$ cat config.mk
export PLATFORM = ihp-sg13g2
export DESIGN_NAME = i2s_multi_rx
export DESIGN_NICKNAME = d
export VERILOG_FILES = /design/src/rtl/i2s_pkg.sv /design/src/rtl/i2s_clock_gen.sv /design/src/rtl/i2s_multi_rx.sv
export SDC_FILE = /design/constraint.sdc
export NUM_CORES = 1
export LEC_CHECK = 0
export BUFFER_PORTS_ARGS = -buffer_cell sg13g2_buf_2
export CORE_ASPECT_RATIO = 1.4
export CORE_UTILIZATION = 45
export CTS_BUF_LIST = sg13g2_buf_16
export DETAILED_ROUTE_END_ITERATION = 16
export PLACE_DENSITY = 0.77
export SETUP_SLACK_MARGIN = 0.2
export SLEW_MARGIN = 10
export SYNTH_ARGS = -nofsm -noshare
export SYNTH_HDL_FRONTEND = slang
export SYNTH_HIERARCHICAL = 1
export SYNTH_SLANG_ARGS = --single-unit
export TNS_END_PERCENT = 10
$ cat constraint.sdc
create_clock -name ck -period 2.2 [get_ports ck]
set_input_delay 0.22 -clock ck [delete_from_list [all_inputs] [get_ports ck]]
set_output_delay 0.22 -clock ck [all_outputs]
set_load 0.05 [all_outputs]
$ cat src/rtl/i2s_pkg.sv
// Shared constants and helpers for the I2S receive/transmit blocks.
package i2s_pkg;

  localparam int unsigned DEF_WIDTH    = 16;
  localparam int unsigned DEF_SLOT     = 32;
  localparam int unsigned DEF_CHANNELS = 2;
  localparam int unsigned DEF_DIV      = 2;

  // Ceiling log2, usable in parameter expressions; returns 0 for n <= 1.
  function automatic int unsigned clog2(input int unsigned n);
    int unsigned r;
    r = 0;
    for (int unsigned i = 0; i < 32; i++) begin
      if ((64'd1 << i) < 64'(n)) r = i + 1;
    end
    return r;
  endfunction

endpackage

$ cat src/rtl/i2s_clock_gen.sv
// I2S bit/frame clock generator: divider, sck, ws, frame position and slot
// counters. Shared by the receive and transmit paths.
module i2s_clock_gen
  import i2s_pkg::*;
#(
  parameter int unsigned SLOT     = DEF_SLOT,
  parameter int unsigned CHANNELS = DEF_CHANNELS,
  parameter int unsigned DIV      = DEF_DIV,
  localparam int unsigned TOTAL   = SLOT * CHANNELS,
  localparam int unsigned PW      = clog2(TOTAL),
  localparam int unsigned BW      = clog2(SLOT),
  localparam int unsigned CW      = clog2(CHANNELS)
) (
  input  logic          ck,
  input  logic          rst_n,
  input  logic          en,
  output logic          sck,
  output logic          ws,
  output logic [PW-1:0] frame_posn,
  output logic [BW-1:0] slot_bit,
  output logic [CW-1:0] slot_idx,
  output logic          rise_c
);

  localparam int unsigned DW = (DIV > 1) ? clog2(DIV) : 1;

  logic [DW-1:0] div_q;
  logic          wrap_c;
  logic          fall_c;
  logic [PW-1:0] posn_nxt_c;

  // Divider wrap marks the sck edges; the next frame position is precomputed
  // so ws can be updated from it on the same falling edge.
  always_comb begin
    wrap_c     = en && (div_q == DW'(DIV - 1));
    rise_c     = wrap_c && !sck;
    fall_c     = wrap_c && sck;
    posn_nxt_c = (frame_posn == PW'(TOTAL - 1)) ? '0 : frame_posn + PW'(1);
  end

  // Clock/frame state; disabling clears everything so restart begins at bit 0.
  always_ff @(posedge ck) begin
    if (!rst_n || !en) begin
      div_q      <= '0;
      sck        <= 1'b0;
      ws         <= 1'b0;
      frame_posn <= '0;
      slot_bit   <= '0;
      slot_idx   <= '0;
    end else begin
      div_q <= wrap_c ? '0 : div_q + DW'(1);
      if (wrap_c) sck <= ~sck;
      if (fall_c) begin
        frame_posn <= posn_nxt_c;
        ws         <= (posn_nxt_c >= PW'(TOTAL / 2));
        if (slot_bit == BW'(SLOT - 1)) begin
          slot_bit <= '0;
          slot_idx <= (slot_idx == CW'(CHANNELS - 1)) ? '0 : slot_idx + CW'(1);
        end else begin
          slot_bit <= slot_bit + BW'(1);
        end
      end
    end
  end

endmodule

$ cat src/rtl/i2s_multi_rx.sv
// Multi-channel I2S/TDM receiver (clock master) with valid/ready output.
// Optional feature: define I2S_RX_OVF_COUNT_EN to add the saturating
// ovf_count[7:0] dropped-sample counter.
module i2s_multi_rx
  import i2s_pkg::*;
#(
  parameter int unsigned WIDTH    = DEF_WIDTH,
  parameter int unsigned SLOT     = DEF_SLOT,
  parameter int unsigned CHANNELS = DEF_CHANNELS,
  parameter int unsigned DIV      = DEF_DIV,
  localparam int unsigned PW      = clog2(SLOT * CHANNELS),
  localparam int unsigned CW      = clog2(CHANNELS)
) (
  input  logic             ck,
  input  logic             rst_n,
  input  logic             en,
  input  logic             sd,
  output logic             sck,
  output logic             ws,
  output logic [PW-1:0]    frame_posn,
  output logic [WIDTH-1:0] data,
  output logic [CW-1:0]    chan,
  output logic             valid,
  input  logic             ready,
  output logic             overrun
`ifdef I2S_RX_OVF_COUNT_EN
  ,
  output logic [7:0]       ovf_count
`endif
);

  localparam int unsigned BW = clog2(SLOT);

  logic [BW-1:0]    slot_bit;
  logic [CW-1:0]    slot_idx;
  logic             rise_c;
  logic [WIDTH-2:0] shift_q;
  logic             take_c;
  logic             done_c;
  logic [WIDTH-1:0] sample_c;

  i2s_clock_gen #(
    .SLOT     (SLOT),
    .CHANNELS (CHANNELS),
    .DIV      (DIV)
  ) u_clock_gen (
    .ck         (ck),
    .rst_n      (rst_n),
    .en         (en),
    .sck        (sck),
    .ws         (ws),
    .frame_posn (frame_posn),
    .slot_bit   (slot_bit),
    .slot_idx   (slot_idx),
    .rise_c     (rise_c)
  );

  // Bits 0..WIDTH-1 of each slot are captured; the last one completes a sample.
  always_comb begin
    take_c   = rise_c && (32'(slot_bit) < WIDTH);
    done_c   = rise_c && (32'(slot_bit) == WIDTH - 1);
    sample_c = {shift_q, sd};
  end

  // Shift register plus output holding register with drop-on-backpressure.
  always_ff @(posedge ck) begin
    if (!rst_n) begin
      shift_q <= '0;
      data    <= '0;
      chan    <= '0;
      valid   <= 1'b0;
      overrun <= 1'b0;
    end else begin
      if (!en) begin
        shift_q <= '0;
      end else if (take_c) begin
        shift_q <= sample_c[WIDTH-2:0];
      end
      if (done_c && (!valid || ready)) begin
        data  <= sample_c;
        chan  <= slot_idx;
        valid <= 1'b1;
      end else if (done_c) begin
        overrun <= 1'b1;
      end else if (valid && ready) begin
        valid <= 1'b0;
      end
    end
  end

`ifdef I2S_RX_OVF_COUNT_EN
  // Saturating count of samples dropped while the consumer stalled.
  always_ff @(posedge ck) begin
    if (!rst_n) begin
      ovf_count <= 8'd0;
    end else if (done_c && valid && !ready && (ovf_count != 8'hFF)) begin
      ovf_count <= ovf_count + 8'd1;
    end
  end
`endif

endmodule

==> results of run 1 <==
==> critical path, stage by stage (launching register included) <==
cell	delay, ps
dfrbpq_1	240
nand4_1	230
nor3_2	200
buf_1	240
mux2_2	230
==> synth_stat cells, drive strengths merged <==
master  instances
mux2           17
nor2b           2
nor2            7
nand3           6
xor2            4
nor3            1
or3             8
xnor2           1
dfrbpq         48
nand2          36
nand2b          2
o21ai           9
a21o            1
inv             1
a21oi          23
nand4           5
tiehi           2
buf            13
and2           35
nor4            1
==> per-stage QoR <==
| stage | area [um2] | util, % |
|---|---|---|
| after global routing | 5120 | 58.3 |
| after CTS | 5120 | 58.3 |
| after floorplan | 4450 | - |
| after global placement | 4710 | 53.6 |
| final | 5120 | 58.3 |
| after detailed placement | 4710 | 53.6 |
==> final cells by class <==
class                      instances  area share [%]
clock buffer                       9            7.97
inverter                           1           0.106
sequential                        48            45.9
tie                               48            6.80
timing repair buffer              48            7.90
multi-input combinational        158            31.3
==> report_power, final <==
| group | switching, W | internal (W) | total [W] |
|---|---|---|---|
| Combinational | 0.0000300 | 0.00000805 | 0.0000381 |
| Clock | 0.000243 | 0.000593 | 0.000837 |
| Sequential | 0.000000687 | 0.00119 | 0.00119 |
| Total | 0.000274 | 0.00179 | 0.00206 |
==> final timing paths <==
| check | start | end | slack (ps) | cells after the start |
|---|---|---|---|---|
| setup reg to reg | u_clock_gen/slot_bit[1]$_SDFFE_PP0P_ | data[1]$_SDFFE_PN0P_ | 930 | 4 |
| hold / removal | rst_n | valid$_SDFFE_PN0P_ | 250 | 2 |
| hold reg to reg | shift_q[14]$_SDFFE_PN0P_ | shift_q[14]$_SDFFE_PN0P_ | 300 | 2 |
| setup / recovery | u_clock_gen/slot_bit[1]$_SDFFE_PP0P_ | data[1]$_SDFFE_PN0P_ | 930 | 4 |
==> state kept, by name, summed over array words and instances (netlist names), 5 cells and up <==
register / flops
data: 16
shift_q: 15
u_clock_gen/frame_posn: 5
u_clock_gen/slot_bit: 5
==> cell families after synthesis <==
group                     after synthesis  share of synthesized area, %
xor gates and xnor gates                5                          1.77
buffers and inverters                  14                          3.44
AOI/OAI and AO/OA                      33                          7.37
muxes                                  17                          7.81
other                                   2                         0.353
and+or+nand+nor                       103                          22.1
DFF                                    48                          57.2
==> routing by layer <==
metal	vias to the layer above	GRT usage, %	wire, um
Metal5	-	0	0
Metal4	0	0	62
Metal3	24	7.03	2210
Metal2	678	15.8	3830
Metal1	912	-	-
==> results, run 1 <==
- The headroom to the max-slew limit is 91.2%.
- The die covers 0.0171 mm2.
- The clock slew at the register clock pins of the worst setup and hold paths is 20 ps.
- The ratio of total power to cell area is 402 mW/mm2.
- The flow inserted 0 tap cells.
- The post-layout total power is 0.00206 W.
- Prior to clock tree synthesis, the placed netlist has a worst setup slack of 855 ps.
- The die is 116 um wide.
- The multi-input logic area is 0.00160 mm2.
- The final routed wirelength across all metal layers is 6.10 mm.
- The via density per instance is 5.17.
- The clock skew after layout is 3.97 ps.
- The run finished with clean final reports.
- The final-stage net count is 319.
- Adding up every negative setup slack in the final design gives 0 ps.
- At the pin with the least slew margin, the transition time is 220 ps.
- The global placement routability congestion is 0.471.
- The worst path required time is 2240 ps.
- Registers take 0.00235 mm2.
- The tightest hold margin is 250 ps.
- Of the cells placed in the final design, the portion with a size suffix greater than 1 is 16.0%.
- From synthesis to final layout, the design area changed by 24.6%.
- Counting I/O delays and the setup requirement, the final critical path takes 1270 ps.
- Synthesis produced 222 cells.
- The number of distinct library cell variants in the gate-level netlist after synthesis is 25.
- The max-slew violation total from the final report is 0.
- Entering global routing, the biggest net connects 9 pins.
- The via count of the first global-routing pass came to 1673.
- Setup repair after global routing left no endpoint under its margin.
- By area the synthesized netlist is led by dfrbpq_1 (57%), and2_1 (7.7%), nand2_1 (6.4%).
- The post-CTS setup repair buffer count is 0.
- Leaving out fill and tap cells, the most frequent cells in the layout are dfrbpq_1 (48), tiehi (48), nand2_1 (36).
- The critical path is of the register to register type.
- The number of max-fanout violations in the final report is 0.
- STA classifies the critical path startpoint as a register.
- In this run the mean area of a mapped cell was 18.5 um2.
- The number of I/O pins is 32.
- The global-route usage over all layers is 5.39%.
- In this run, CTS created clock tree buffers numbering 9.
- Excluding fillers, the count of instances in the completed layout stands at 312.
- The clock tree from TritonCTS is built.
- The initial core utilization is 46.8%.
- The number of gates resized after CTS was 0.
- The top achievable clock speed is 0.786 GHz.
- The yosys synthesis warning count is 4.
- The maximum number of buffers from clock root to sink is 2.
- Across the run, the number of max-cap violations was 0.
- The initialized floorplan defines 29 standard-cell rows.
- The die is 148 um tall.
- The final hold violation count came to 0.
- For this run, the detailed router's first-pass iteration total came to 4.
- The arrival time of the worst setup path is 1320 ps.
- The tree is rooted in a buf_16.
- The filler cells instantiated in the layout total 468.
- The largest total area in the synthesized netlist belongs to dfrbpq_1.
- The leakage power total is 258 nW.
- 0 antenna diodes ended up in the layout.
- The number of H-tree levels is 3.
- After synthesis, flip-flops and latches occupy 57.2% of the total area.
- The number of DRC violations after detailed-routing iteration 0 is 96.
- The smallest setup slack after layout is 928 ps.
- The total core area is 0.00879 mm2.
- For this run, design rule violations remaining after detail routing come to 0.
- After clock tree synthesis, the flow added hold-fix buffers numbering 0.
- The remaining antenna violation count is 0.
- The initial antenna violation count is 0.
- Global routing finished with a remaining overflow of 0.
- The kind of capture point of the worst setup path is a register.
- The synthesized flop and latch total is 48.
- Clock tree synthesis found a total of 48 sinks.
- The fraction of the cycle the final worst path needs is 57.8%.
- The count of buffers from port buffering is 31.
- The share of the synthesized area in the top cell type is 57.2%.
- The global-route wire length before repair is 10.1 mm.
- The HPWL after detailed placement is 4.74 mm.
- In this run the cell area of the synthesized design comes to 0.00411 mm2.
- The worst IR drop on VDD is 0.00378 V.
- The clock insertion delay at the later pin of the skew report is 160 ps.
- The total number of vias is 1614.
- The largest fanout of any net on the critical path is 8.
- The tightest min-delay check is of the input port to register type.
- Setup violations remaining at the end of the flow were counted as 0.
- The per-cell routed wire length is 19.6 um.
- The count of placed standard cells including taps is 303.
(Power assumes the default switching activity.)
==> inputs of run 2 (changes only) <==
==> constraint.sdc (replaced) <==
create_clock -name ck -period 1.2 [get_ports ck]
set_input_delay 0.12 -clock ck [delete_from_list [all_inputs] [get_ports ck]]
set_output_delay 0.12 -clock ck [all_outputs]
set_load 0.05 [all_outputs]
==> results, run 2 (synthesis gave the netlist of run 1 again) <==
- Setup repair after global routing missed its margin: true (was false).
- The ratio of total power to cell area was 728 mW/mm2 (was 402 mW/mm2).
- The hold-fix buffer count after cts was 0 (unchanged).
- The kind of launch point of the worst setup path is a register (unchanged).
- The clock insertion delay at the later pin of the skew report came to 160 ps (about the same).
- The via density per instance is 4.98 (was 5.17).
- The number of H-tree levels is 3 (unchanged).
- The HPWL after detailed placement is 4.63 mm (was 4.74 mm).
- The aggregate global routing overflow was 0 (unchanged).
- The worst path required time is 1240 ps (was 2240 ps).
- The count of inserted tapcells is 0 (unchanged).
- The count of clock tree sinks is 48 (unchanged).
- The transition at the pin with the smallest max-transition slack is 205 ps (was 220 ps).
- The minimum setup slack among reg-to-reg paths is 210 ps (was 930 ps).
- The maximum number of buffers from clock root to sink came to 2 (unchanged).
- The class of the tightest hold or removal check is input port to register (unchanged).
- The horizontal extent of the die was 116 um (unchanged).
- Outcome: complete, no violations (unchanged).
- The total core area is 0.00879 mm2 (unchanged).
- The cell chosen for the clock root is buf_16 (unchanged).
- The total number of vias is 1623 (was 1614).
- The clock tree from TritonCTS is built (unchanged).
- The global-route usage over all layers is 5.47% (was 5.39%).
- The final hold violation count is 0 (unchanged).
- The register name with the most flops is data (unchanged).
- The global-route wire length before repair is 10.2 mm (was 10.1 mm).
- The remaining antenna violation count came to 0 (unchanged).
- The clock skew after layout is 3.69 ps (was 3.97 ps).
- The number of violations of the max-capacitance limit is 0 (unchanged).
- The proportion of layout cells with a drive suffix above 1 is 20.2% (was 16.0%).
- The headroom to the max-slew limit came to 91.8% (was 91.2%).
- The count of placed standard cells including taps is 309 (was 303).
- The per-cell routed wire length is 19.0 um (was 19.6 um).
- The die outline area was 0.0171 mm2 (unchanged).
- Critical path, cell by cell: nand2_2 -> nor2_2 -> nand2b_1 -> nor3_2 -> buf_2 -> buf_8 -> mux2_2 (was nand4_1 -> nor3_2 -> buf_1 -> mux2_2).
- The largest stage delay on the critical path is 190 ps (was 240 ps).
- The max-slew violation total from the final report was 0 (unchanged).
- The worst IR drop on VDD is 0.00699 V (was 0.00378 V).
- The final-stage net count is 326 (was 319).
- The number of max-fanout violations in the final report was 0 (unchanged).
- The flip-flop count of the largest register, all copies and words added is 16 (unchanged).
- The number of I/O pins came to 32 (unchanged).
- The number of rows in the core area is 29 (unchanged).
- The filler-free cell count of the finished design is 326 (was 312).
- The global placement routability congestion came to 0.472 (was 0.471).
- The number of search-and-repair iterations in the first detailed-routing pass is 4 (unchanged).
- The minimum period implied by the final worst setup slack is 987 ps (was 1270 ps).
- The kind of capture point of the worst setup path is a register (unchanged).
- The number of clock buffers inserted by TritonCTS was 9 (unchanged).
- The smallest setup slack after layout is 213 ps (was 928 ps).
- The leakage power total is 248 nW (was 258 nW).
- The largest net degree at the start of global routing was 9 (unchanged).
- The initial antenna violation count is 0 (unchanged).
- The top achievable clock speed was 1.01 GHz (was 0.786 GHz).
- Largest registers: data: 16 flops, shift_q: 15 flops (unchanged).
- The final routed wirelength across all metal layers is 6.19 mm (was 6.10 mm).
- The leading cell type in the layout, fill and taps excluded is tiehi.
- The clock slew at the register clock pins of the worst setup and hold paths is 20 ps (about the same).
- The library cell contributing the largest single delay on the critical path is dfrbpq_2 (was dfrbpq_1).
- The placement-stage worst setup slack is 91.1 ps (was 855 ps).
- The fraction of the cycle the final worst path needs is 82.3% (was 57.8%).
- The area growth from synthesis to layout was 28.2% (was 24.6%).
- The largest fanout of any net on the critical path came to 8 (unchanged).
- The die height is 148 um (unchanged).
- The number of DRC violations after detailed-routing iteration 0 was 52 (was 96).
- The kind of critical path is register to register (unchanged).
- The number of remaining DRC errors is 0 (unchanged).
- The initial core utilization is 46.8% (unchanged).
- The arrival time of the worst setup path came to 1030 ps (was 1320 ps).
- The count of buffers from port buffering came to 31 (unchanged).
- The number of antenna cells inserted is 0 (unchanged).
- The count of final setup violators is 0 (unchanged).
- The via count of the first global-routing pass is 1758 (was 1673).
- Commonest cells after routing, fill and taps aside: tiehi (48), dfrbpq_1 (43), buf_2 (38) (was dfrbpq_1 (48), tiehi (48), nand2_1 (36)).
run 2: changes by cell type in the layout (fill, tap and decap cells not counted), sizes merged:
cell,change
inv,+7
buf,+7
run 2: where the power goes:
group	switching, W	internal, W
sequential	0.00000166	0.00217
clock	0.000481	0.00111
combinational	0.0000560	0.0000170
total	0.000539	0.00330
run 2: final timing paths:
check,from,to,depth (start not counted)
hold / removal,sd,shift_q[0]$_SDFFE_PN0P_,3
setup reg to reg,u_clock_gen/div_q$_SDFF_PP0_,data[2]$_SDFFE_PN0P_,7
setup / recovery,u_clock_gen/div_q$_SDFF_PP0_,data[2]$_SDFFE_PN0P_,7
hold reg to reg,shift_q[1]$_SDFFE_PN0P_,shift_q[2]$_SDFFE_PN0P_,2
run 2: timing repair:
| item | CTS | global route |
|---|---|---|
| setup endpoints to repair | 29 | 32 |
| pin swaps | 1 | 2 |
| setup buffers | 0 | 1 |
| gates resized for setup | 4 | 11 |
run 2: routing by layer:
metal | wire length [um] | GRT usage, %
Metal5 | 0 | 0
Metal4 | 27 | 0
Metal3 | 2430 | 7.73
Metal2 | 3730 | 15.2
run 2: metrics by stage:
| stage | utilization [%] | cell area, um2 | hold slack, ps | TNS [ps] | total power (W) |
|---|---|---|---|---|---|
| 2_1_floorplan | - | 4450 | 226 | -29.0 | 0.00224 |
| 3_3_place_gp | 54.3 | 4770 | 289 | 0 | 0.00226 |
| 3_5_place_dp | 54.3 | 4770 | 296 | 0 | 0.00226 |
| 4_1_cts | 59.5 | 5230 | 141 | 0 | 0.00387 |
| 5_1_grt | 60.0 | 5270 | 148 | 0 | 0.00395 |
| 6_report | 60.0 | 5270 | 145 | 0 | 0.00384 |
run 2: final cells by class:
cell class / count / area, um2
clock buffers: 9 / 408
clock inverters: 7 / 38.1
tie cells: 48 / 348
multi-input cells: 158 / 1610
inverters: 1 / 5.44
fillers: 472 / 3510
flip-flops and latches: 48 / 2360
repair buffers: 55 / 501
run 2: worst max-delay path: cells and delay by family, from the launching register on:
kind / cells / cell delay (ps)
mux: 1 / 170
buf+inv: 2 / 210
simple gates: 4 / 300
flops: 1 / 190
==> inputs of run 3 (changes only) <==
==> constraint.sdc (replaced) <==
create_clock -name ck -period 1 [get_ports ck]
set_input_delay 0.1 -clock ck [delete_from_list [all_inputs] [get_ports ck]]
set_output_delay 0.1 -clock ck [all_outputs]
set_load 0.05 [all_outputs]
==> results, run 3 (synthesis gave the netlist of run 1 again) <==
- The global-route usage over all layers is 5.42% (was 5.47%).
- The final routed wirelength across all metal layers is 6.16 mm (was 6.19 mm).
- The number of DRC violations after detailed-routing iteration 0 is 75 (was 52).
- Outcome: complete, no violations (unchanged).
- The number of violations of the max-capacitance limit is 0 (unchanged).
- The count of buffer and inverter cells on the critical path is 2 (unchanged).
- The worst path required time is 1050 ps (was 1240 ps).
- The horizontal extent of the die is 116 um (unchanged).
- The headroom to the max-slew limit is 92.8% (was 91.8%).
- The count of placed standard cells including taps is 316 (was 309).
- The top achievable clock speed is 1.02 GHz (was 1.01 GHz).
- The maximum number of buffers from clock root to sink is 2 (unchanged).
- The final-stage net count is 333 (was 326).
- The number of I/O pins is 32 (unchanged).
- The number of search-and-repair iterations in the first detailed-routing pass was 4 (unchanged).
- The smallest setup slack after layout is 15.4 ps (was 213 ps).
- The clock skew after layout is 5.96 ps (was 3.69 ps).
- The max-slew violation total from the final report was 0 (unchanged).
- The proportion of layout cells with a drive suffix above 1 is 20.7% (was 20.2%).
- The minimum period implied by the final worst setup slack is 985 ps (was 987 ps).
- The clock tree from TritonCTS is built (unchanged).
- The layout filler cell count is 465 (was 472).
- The count of inserted tapcells is 0 (unchanged).
- The area growth from synthesis to layout came to 30.1% (was 28.2%).
- The number of max-fanout violations in the final report is 0 (unchanged).
- The cell chosen for the clock root was buf_16 (unchanged).
- The clock insertion delay at the later pin of the skew report came to 170 ps (was 160 ps).
- The number of H-tree levels was 3 (unchanged).
- The number of antenna cells inserted was 0 (unchanged).
- The placement-stage worst setup slack is 14.6 ps (was 91.1 ps).
- The HPWL after detailed placement is 4.69 mm (was 4.63 mm).
- The count of final setup violators is 0 (unchanged).
- The initial core utilization is 46.8% (unchanged).
- The filler-free cell count of the finished design is 333 (was 326).
- The final hold violation count came to 0 (unchanged).
- The total core area is 0.00879 mm2 (unchanged).
- The remaining antenna violation count is 0 (unchanged).
- The core occupancy in the finished layout is 60.9% (was 60.0%).
- The total number of vias is 1625 (was 1623).
- The count of clock tree sinks came to 48 (unchanged).
- The via density per instance came to 4.88 (was 4.98).
- The via count of the first global-routing pass came to 1708 (was 1758).
- The hold-fix buffer count after cts is 0 (unchanged).
- The kind of launch point of the worst setup path is a register (unchanged).
- The per-cell routed wire length came to 18.5 um (was 19.0 um).
- The cell class contributing the biggest share of worst-path delay was simple AND/OR/NAND/NOR gates (unchanged).
- The library cell contributing the largest single delay on the critical path is dfrbpq_2 (unchanged).
- The number of remaining DRC errors is 0 (unchanged).
- The arrival time of the worst setup path came to 1030 ps (about the same).
- The flip-flop count of the largest register, all copies and words added is 16 (unchanged).
- The largest fanout of any net on the critical path came to 8 (unchanged).
- Commonest cells after routing, fill and taps aside: tiehi (48), dfrbpq_1 (43), buf_2 (37) (was tiehi (48), dfrbpq_1 (43), buf_2 (38)).
- Setup repair after global routing missed its margin: true (unchanged).
- The largest stage delay on the critical path is 180 ps (was 190 ps).
- The kind of critical path is register to register (unchanged).
- The worst IR drop on VDD is 0.0126 V (was 0.00699 V).
- The aggregate global routing overflow is 0 (unchanged).
- The die outline area is 0.0171 mm2 (unchanged).
- The count of buffers from port buffering is 31 (unchanged).
- The register name with the most flops is data (unchanged).
- The class of the tightest hold or removal check is input port to register (unchanged).
- The global placement routability congestion is 0.473 (was 0.472).
- Critical path, cell by cell: nand2_2 -> nor2_2 -> nand2b_1 -> nor3_2 -> buf_2 -> buf_8 -> mux2_2 (unchanged).
- The clock slew at the register clock pins of the worst setup and hold paths was 20 ps (about the same).
- The kind of capture point of the worst setup path is a register (unchanged).
- The leading cell type in the layout, fill and taps excluded is tiehi (unchanged).
- The die height is 148 um (unchanged).
- The initial antenna violation count was 0 (unchanged).
- Largest registers: data: 16 flops, shift_q: 15 flops (unchanged).
- The largest net degree at the start of global routing came to 9 (unchanged).
- The ratio of total power to cell area is 859 mW/mm2 (was 728 mW/mm2).
- The number of rows in the core area was 29 (unchanged).
- The number of clock buffers inserted by TritonCTS came to 9 (unchanged).
- The transition at the pin with the smallest max-transition slack was 180 ps (was 205 ps).
- The fraction of the cycle the final worst path needs was 98.5% (was 82.3%).
- The global-route wire length before repair was 10.3 mm (was 10.2 mm).
- The leakage power total came to 245 nW (was 248 nW).
-- run 3: cell count changes in the layout (fill, tap and decap cells not counted), sizes merged --
cell  change
buf       +7
-- run 3: worst paths after layout --
path	startpoint	end	slack (ps)	cells after the start
min reg2reg	shift_q[14]$_SDFFE_PN0P_	shift_q[14]$_SDFFE_PN0P_	300	2
max reg2reg	u_clock_gen/div_q$_SDFF_PP0_	data[13]$_SDFFE_PN0P_	20	7
min	sd	shift_q[0]$_SDFFE_PN0P_	120	3
max	u_clock_gen/div_q$_SDFF_PP0_	data[13]$_SDFFE_PN0P_	20	7
-- run 3: worst reg2reg max path: cells and delay by family (launching register included) --
kind	cells	stage delay [ps]
buffers and inverters	2	210
and+or+nand+nor	4	300
muxes	1	170
DFF	1	180
-- run 3: final cells by class --
class	count	area, um2	share of cell area, %
Multi-Input combinational cell	158	1610	30.1
Clock inverter	7	38.1	0.712
Inverter	1	5.44	0.102
Sequential cell	48	2360	44.1
Clock buffer	9	408	7.63
Tie cell	48	348	6.51
Timing Repair Buffer	62	579	10.8
-- run 3: where the power goes --
group	switching, W	internal, W	total [W]
logic	0.0000678	0.0000253	0.0000931
registers	0.00000228	0.00261	0.00261
clock network	0.000565	0.00133	0.00189
total	0.000635	0.00396	0.00460
-- run 3: repair_timing --
action,CTS,global route
resized for setup,2,14
endpoints found under the setup margin,42,46
setup buffers,0,1
pin swaps,0,6
-- run 3: layer usage --
metal | vias to the layer above | global-route usage, % | routed length (um)
Metal1 | 952 | - | -
Metal2 | 656 | 15.6 | 3810
Metal3 | 17 | 7.30 | 2290
Metal4 | 0 | 0 | 57
Metal5 | - | 0 | 0
-- run 3: stage by stage --
| stage | setup TNS, ps | hold WS [ps] | power (W) | instance area, um2 |
|---|---|---|---|---|
| after floorplan | -2880 | 206 | 0.00269 | 4450 |
| after global placement | 0 | 287 | 0.00272 | 4830 |
| after detailed placement | 0 | 296 | 0.00272 | 4830 |
| after CTS | 0 | 125 | 0.00463 | 5290 |
| after global routing | -223 | 103 | 0.00472 | 5350 |
| final | 0 | 124 | 0.00460 | 5350 |
